$ cat config.mk
export PLATFORM = asap7
export DESIGN_NAME = str2num_accum_datapath_flat
export DESIGN_NICKNAME = d
export VERILOG_FILES = /design/src/rtl/str2num_accum_datapath_if.sv /design/src/rtl/str2num_accum_datapath.sv /design/src/flat_wrapper.sv
export SDC_FILE = /design/constraint.sdc
export NUM_CORES = 1
export LEC_CHECK = 0
export ABC_AREA = 1
export BUFFER_PORTS_ARGS = -buffer_cell BUFx3_ASAP7_75t_R
export CORE_UTILIZATION = 35
export CORNER = BC
export CTS_CLUSTER_SIZE = 25
export DETAILED_ROUTE_END_ITERATION = 12
export PLACE_DENSITY = 0.65
export SLEW_MARGIN = 20
export SYNTH_ARGS = -nofsm -noshare
export SYNTH_HDL_FRONTEND = slang
export SYNTH_SLANG_ARGS = --single-unit
$ cat constraint.sdc
# times in ps, capacitances in fF
create_clock -name Clk -period 3530 [get_ports Clk]
set_clock_uncertainty 10 [all_clocks]
set_input_delay 176.5 -clock Clk [delete_from_list [all_inputs] [get_ports Clk]]
set_output_delay 176.5 -clock Clk [all_outputs]
set_load 2 [all_outputs]
$ cat src/rtl/str2num_accum_datapath_if.sv
// Bundle of data and control signals between the str2num controller and its
// accumulating datapath.
interface str2num_accum_datapath_if;
  logic [31:0] digit;
  logic [31:0] coef;
  logic        Init;
  logic        Ld;
  logic [31:0] num;
  logic [31:0] Mult;
  logic [31:0] Add;

  modport master (
    output digit, coef, Init, Ld,
    input  num, Mult, Add
  );

  modport slave (
    input  digit, coef, Init, Ld,
    output num, Mult, Add
  );
endinterface

$ cat src/rtl/str2num_accum_datapath.sv
// Accumulating datapath for str2num: num <= num*coef + digit (low 32 bits),
// built from a combinational multiplier, an adder and an initialisable register.

module multiplier_32b (
  input  logic [31:0] a,
  input  logic [31:0] b,
  output logic [31:0] p
);
  logic [31:0] acc;

  // Shift-add array; only the partial products that land in the low 32 bits matter.
  always_comb begin
    acc = 32'd0;
    for (int i = 0; i < 32; i++) begin
      if (b[i]) acc = acc + (a << i);
    end
    p = acc;
  end
endmodule

module adder_32b (
  input  logic [31:0] a,
  input  logic [31:0] b,
  output logic [31:0] s
);
  assign s = a + b;
endmodule

module register_32b_init (
  input  logic        clk,
  input  logic        rst,
  input  logic        init,
  input  logic        ld,
  input  logic [31:0] d,
  output logic [31:0] q
);
  logic [31:0] val_q;
  logic [31:0] val_d;

  // Init wins over Ld; otherwise hold.
  always_comb begin
    val_d = val_q;
    if (init)    val_d = 32'd0;
    else if (ld) val_d = d;
  end

  always_ff @(posedge clk or posedge rst) begin
    if (rst) val_q <= 32'd0;
    else     val_q <= val_d;
  end

  assign q = val_q;
endmodule

module str2num_accum_datapath (
  input  logic                      Clk,
  input  logic                      Rst,
  str2num_accum_datapath_if.slave   dp
);
  logic [31:0] num_w;
  logic [31:0] mult_w;
  logic [31:0] add_w;

  multiplier_32b u_mult (
    .a (num_w),
    .b (dp.coef),
    .p (mult_w)
  );

  adder_32b u_add (
    .a (dp.digit),
    .b (mult_w),
    .s (add_w)
  );

  register_32b_init u_reg (
    .clk  (Clk),
    .rst  (Rst),
    .init (dp.Init),
    .ld   (dp.Ld),
    .d    (add_w),
    .q    (num_w)
  );

  assign dp.num  = num_w;
  assign dp.Mult = mult_w;
  assign dp.Add  = add_w;
endmodule

$ cat src/flat_wrapper.sv
// flat-port wrapper written by rule: the top's interface ports become plain ports
module str2num_accum_datapath_flat 
  (Clk, Rst, dp_digit, dp_coef, dp_Init, dp_Ld, dp_num, dp_Mult, dp_Add);
  str2num_accum_datapath_if dp_i ();
  input  logic Clk;
  input  logic Rst;
  input wire logic [$bits(dp_i.digit)-1:0] dp_digit;
  input wire logic [$bits(dp_i.coef)-1:0] dp_coef;
  input wire logic [$bits(dp_i.Init)-1:0] dp_Init;
  input wire logic [$bits(dp_i.Ld)-1:0] dp_Ld;
  output wire logic [$bits(dp_i.num)-1:0] dp_num;
  output wire logic [$bits(dp_i.Mult)-1:0] dp_Mult;
  output wire logic [$bits(dp_i.Add)-1:0] dp_Add;
  assign dp_i.digit = dp_digit;
  assign dp_i.coef = dp_coef;
  assign dp_i.Init = dp_Init;
  assign dp_i.Ld = dp_Ld;
  assign dp_num = dp_i.num;
  assign dp_Mult = dp_i.Mult;
  assign dp_Add = dp_i.Add;
  str2num_accum_datapath u_core (.Clk(Clk), .Rst(Rst), .dp(dp_i));
endmodule
==> results.py, run 1 <==
metrics = {
    "floorplan": {
        "dieArea_um2": 1670,
        "die_x_um": 40.8,
        "die_y_um": 40.8,
        "ios": 164,
        "fp-row-count": 143,
        "start_util_pct": 35.2,
        "coreArea_um2": 1500,
    },
    "flow_run": {
        "drv_cap": 0,
    },
    "timing": {
        "fin_crit_sh_pct": 104,
        "fin_crit_ps": 3663,
        "slew_viol_final": 0,
        "worst_slew_margin_rel_pct": 26.5,
        "max_freq_ghz": 0.273,
        "worstMarginPinSlew_ps": 235,
        "rsz0062_at_grt": "yes",
        "hold_viol": 0,
        "setup-violations-final": 4,
        "timing.final.ws_setup_ps": -133,
    },
    "clock_network": {
        "cts.path.max_buffers": 2,
        "cts.clk_slew.worst_paths_ps": 13,
        "htreeDepth": 2,
        "cts_tree": "done",
        "cts_root_buffer": "BUFx8",
        "clk_latency_ps": 39,
        "cts_sinks": 32,
        "cts_made_buffers": 5,
    },
    "synth": {
        "synth.distinct_cells": 43,
        "synth_area_per_cell_um2": 0.101,
        "synth.top_cell.area_share_pct": 15.6,
        "synth-seq-cells": 32,
        "yosysTopAreaCell": "AOI21x1",
        "yosys_warnings": 1,
        "yosysSeqAreaShare_pct": 2.30,
        "synth_cells": 5207,
        "synthesis.area_um2": 528,
        "yosys-top-cells-area": "AOI21x1, NOR2x1, OAI21x1",
    },
    "worst_setup_path": {
        "critPathCaptureType": "output pin",
        "crit_path_max_fanout": 6,
        "regToRegStartpoint": "u_core.u_reg.q[3]",
        "cp.arrival_ps": 3477,
        "ff2ff_path_depth": 150,
        "crit_path_end": "dp_Add[31]",
        "ff2ff_setup_slack_ps": 144,
        "crit_path_start": "dp_coef[0]",
        "cp.required_ps": 3344,
        "crit_type": "input pin to output pin",
        "crit_top_cell": "FAx1",
        "timing.rr.end": "u_core.u_reg.q[31]",
        "critical_path.startpoint_type": "input pin",
        "slowest_stage": "FAx1",
        "max_stage_delay_ps": 56,
    },
    "grt": {
        "grtUsageTotal_pct": 9.66,
        "grt_first_pass_wirelength_um": 21000,
        "grt_overflow": 0,
        "grt_start_max_net_pins": 42,
        "grt_pass1_vias": 41100,
    },
    "route": {
        "ant_nets": 0,
        "drt_iter0_markers": 522,
        "first_pass_iters": 4,
        "vias": 44700,
        "avgRoutedWirePerCell_um": 2.19,
        "wirelength_um": 13500,
        "drc": 0,
        "viasPerCell": 7.24,
    },
    "cells_and_area": {
        "finalNetCount": 6092,
        "largest_reg_flops": 32,
        "diodes": 0,
        "area_delta_synth_final_pct": 12.8,
        "drive_gt1_share_pct": 27.6,
        "layout_common_cells": "NOR2x1, BUFx3, INVx1",
        "final_common_cell": "NOR2x1",
        "instances_no_fill": 6166,
    },
    "place": {
        "io_buffers": 163,
        "place.gp.congestion": 0.595,
        "hpwl_um": 11000,
        "dp_cells": 6126,
    },
    "status": {
        "violations": "negative setup slack",
        "status": "complete, but fails checks",
    },
    "hold_path": {
        "min_from": "u_core.u_reg.q[31]",
        "min_path_type": "flip-flop to flip-flop",
    },
}
-- routing by layer --
metal	routed length [um]	global-route usage (%)	part of all wire, %
M7	0	0	0
M2	4790	22.2	35
M4	1470	1.86	11
M3	7050	21.4	52
M5	203	0.799	1.5
M6	10	0	0.074
-- through the flow --
step	setup TNS (ps)	util (%)	hold slack, ps	area, um^2	setup WS (ps)
5_1_grt	-1233	39.7	55.4	595	-273
3_3_place_gp	-398	39.4	51.7	590	-137
4_1_cts	-373	39.6	51.2	593	-133
6_report	-394	39.7	52.6	595	-133
3_5_place_dp	-536	39.4	50.3	590	-167
2_1_floorplan	-378	-	50.1	531	-139
-- cell usage after synthesis (all sizes together) --
cell	count
TIEHI	1
AO21	312
OAI21	607
FA	217
AO31	1
AO22	31
OR2	30
NOR2	844
NAND2	588
OR3	1
AO221	2
NOR3	24
AOI21	704
XOR2	286
INV	821
AND2	194
DFFASRHQN	32
AOI221	1
OA22	1
XNOR2	22
OA211	4
NAND3	73
OAI22	3
OA21	51
BUF	240
AOI211	4
MAJ	61
AND3	52
-- how the worst min path moves through the flow --
stage / slack [ps] / to / depth (start not counted)
floorplan: 50 / u_core.u_reg.q[31] / 3
global placement: 52 / u_core.u_reg.q[31] / 3
detailed placement: 50 / u_core.u_reg.q[31] / 3
CTS: 51 / u_core.u_reg.q[31] / 3
global route: 55 / u_core.u_reg.q[2] / 2
finish: 53 / u_core.u_reg.q[31] / 3
-- critical path, delay by kind of cell --
kind / cells / cell delay [ps]
compound gates: 26 / 505
xor+xnor: 4 / 94
fa+ha+maj: 53 / 1686
buf+inv: 26 / 368
simple gates: 41 / 625
-- repair_timing --
| action | 4_1_cts | 5_1_grt |
|---|---|---|
| endpoints found under the hold margin | 0 | 0 |
| endpoints found under the setup margin | 5 | 9 |
| pin swaps | 47 | 53 |
| gates resized for setup | 26 | 18 |
| setup buffers | 17 | 17 |
| hold buffers | 0 | 0 |
-- cells by family after synthesis --
logic type	after synthesis	share of synthesized area [%]
AOI/OAI and AO/OA	1721	36.4
xor gates and xnor gates	308	9.37
and+or+nand+nor	1806	31.5
DFF	32	2.30
buffers and inverters	1061	10.4
other	1	0.00829
adders and majority gates	278	9.91
-- area by class of cell --
class | instances | area [um^2]
Fill cell | 7479 | 902
Sequential cell | 32 | 12.1
Clock inverter | 2 | 0.160
Inverter | 821 | 36.9
Multi-Input combinational cell | 4113 | 461
Timing Repair Buffer | 802 | 71.2
Tie cell | 32 | 1.40
Tap cell | 358 | 10.4
Clock buffer | 6 | 1.11
Power of run 1 is not shown: default switching activity piles up to over one toggle a cycle in this logic, so the estimate is an artifact.
==> run 2: changes to the inputs <==
- CORE_UTILIZATION: 35 -> 30
- PLACE_DENSITY: 0.65 -> 0.59
==> run 2 against run 1 <==
Via count rose by 0.72%. Non-clock buffer count rose by 113. Sequential cell count did not move. The run still ends with negative setup slack unresolved. Sequential share of layout area barely moved.
==> results.py, run 2 (synthesis gave the netlist of run 1 again) <==
metrics = {
    "worst_setup_path": {
        "max_stage_delay_ps": 57,
        "crit_type": "input pin to output pin",
        "crit_top_cell": "FAx1",
        "cp.arrival_ps": 3497,
        "critical_path.startpoint_type": "input pin",
        "crit_path_max_fanout": 6,
        "critPathCaptureType": "output pin",
        "slowest_stage": "FAx1",
        "cp.required_ps": 3344,
    },
    "timing": {
        "timing.final.ws_setup_ps": -154,
        "rsz0062_at_grt": "yes",
        "hold_viol": 0,
        "fin_crit_sh_pct": 104,
        "worst_slew_margin_rel_pct": 26.5,
        "tns_ps": -474,
        "max_freq_ghz": 0.271,
        "worstMarginPinSlew_ps": 235,
        "fin_crit_ps": 3684,
        "slew_viol_final": 0,
        "setup-violations-final": 4,
    },
    "floorplan": {
        "ios": 164,
        "start_util_pct": 30.1,
        "dieArea_um2": 1930,
        "coreArea_um2": 1750,
        "die_y_um": 43.9,
        "fp-row-count": 155,
        "die_x_um": 43.9,
    },
    "status": {
        "status": "complete, but fails checks",
        "violations": "negative setup slack",
    },
    "cells_and_area": {
        "area_delta_synth_final_pct": 14.8,
        "layout_common_cells": "BUFx3, NOR2x1, INVx1",
        "multi_input_area_um2": 462,
        "drive_gt1_share_pct": 29.1,
        "final_common_cell": "BUFx3",
        "largest_reg_flops": 32,
        "fillers": 8632,
        "regArea_um2": 12.1,
        "instances_no_fill": 6309,
        "finalNetCount": 6205,
        "diodes": 0,
    },
    "route": {
        "vias": 45000,
        "drc": 0,
        "drt_iter0_markers": 552,
        "viasPerCell": 7.13,
        "ant_nets": 0,
        "first_pass_iters": 4,
        "avgRoutedWirePerCell_um": 2.24,
        "wirelength_um": 14100,
    },
    "clock_network": {
        "htreeDepth": 2,
        "clk_latency_ps": 38,
        "cts_tree": "done",
        "cts.path.max_buffers": 2,
        "cts.clk_slew.worst_paths_ps": 13,
        "cts_sinks": 32,
        "cts_made_buffers": 5,
        "cts_root_buffer": "BUFx8",
        "hold_buffers": 0,
    },
    "grt": {
        "grtUsageTotal_pct": 8.69,
        "grt_overflow": 0,
        "grt_pass1_vias": 41700,
        "grt_start_max_net_pins": 42,
        "grt_first_pass_wirelength_um": 21900,
    },
    "place": {
        "io_buffers": 163,
        "hpwl_um": 11500,
        "dp_cells": 6276,
        "place.gp.congestion": 0.583,
    },
    "hold_path": {
        "min_path_type": "flip-flop to flip-flop",
    },
    "flow_run": {
        "drv_cap": 0,
    },
}
## run 2: changes by cell type in the layout (fill, tap and decap cells not counted), sizes merged
cell  before  now
BUF      808  921
## run 2: final cells by class
cell class / instances / share of cell area [%]
well taps: 388 / 1.87
clock inverters: 2 / 0.0265
tie cells: 32 / 0.231
inverters: 821 / 6.10
repair buffers: 915 / 13.3
multi-input cells: 4113 / 76.2
clock buffers: 6 / 0.183
flip-flops and latches: 32 / 2.00
## run 2: stage by stage
stage / cell area [um^2] / hold slack, ps / util (%) / setup WS (ps)
after CTS: 604 / 53.1 / 34.4 / -129
after floorplan: 531 / 50.1 / - / -139
final: 605 / 54.6 / 34.5 / -154
after global placement: 601 / 52.3 / 34.3 / -136
after global routing: 605 / 56.2 / 34.5 / -294
after detailed placement: 601 / 52.1 / 34.3 / -162
## run 2: critical path: cells and delay by family
family | cells | cell delay [ps]
AND/OR/NAND/NOR | 39 | 589
buffers and inverters | 25 | 353
XOR/XNOR | 4 | 98
AO/OA/AOI/OAI | 26 | 531
adder cells (fa/ha/maj) | 54 | 1725
## run 2: path summary, 6_finish.rpt
path | to | cells after the start | slack, ps | startpoint
min | u_core.u_reg.q[31] | 3 | 55 | u_core.u_reg.q[31]
max | dp_Add[31] | 148 | -154 | dp_coef[0]
max in group asynchronous | u_core.u_reg.q[12] | 3 | 3331 | Rst
min reg2reg | u_core.u_reg.q[31] | 3 | 55 | u_core.u_reg.q[31]
max reg2reg | u_core.u_reg.q[31] | 148 | 126 | u_core.u_reg.q[2]
min in group asynchronous | u_core.u_reg.q[31] | 3 | 151 | Rst
## run 2: what timing repair did
item	CTS	global route
setup buffers	8	17
gates resized for setup	25	23
setup endpoints to repair	5	9
pin swaps	51	46
hold endpoints to repair	0	0
## run 2: routing by layer
| metal | part of all wire (%) | GRT usage, % | wire, um |
|---|---|---|---|
| M2 | 36 | 19.9 | 5120 |
| M3 | 53 | 19.6 | 7510 |
| M4 | 9.4 | 1.38 | 1320 |
| M5 | 1.1 | 0.557 | 155 |
| M6 | 0.035 | 0 | 5 |
| M7 | 0 | 0 | 0 |
Power of run 2 is left out for the same reason.
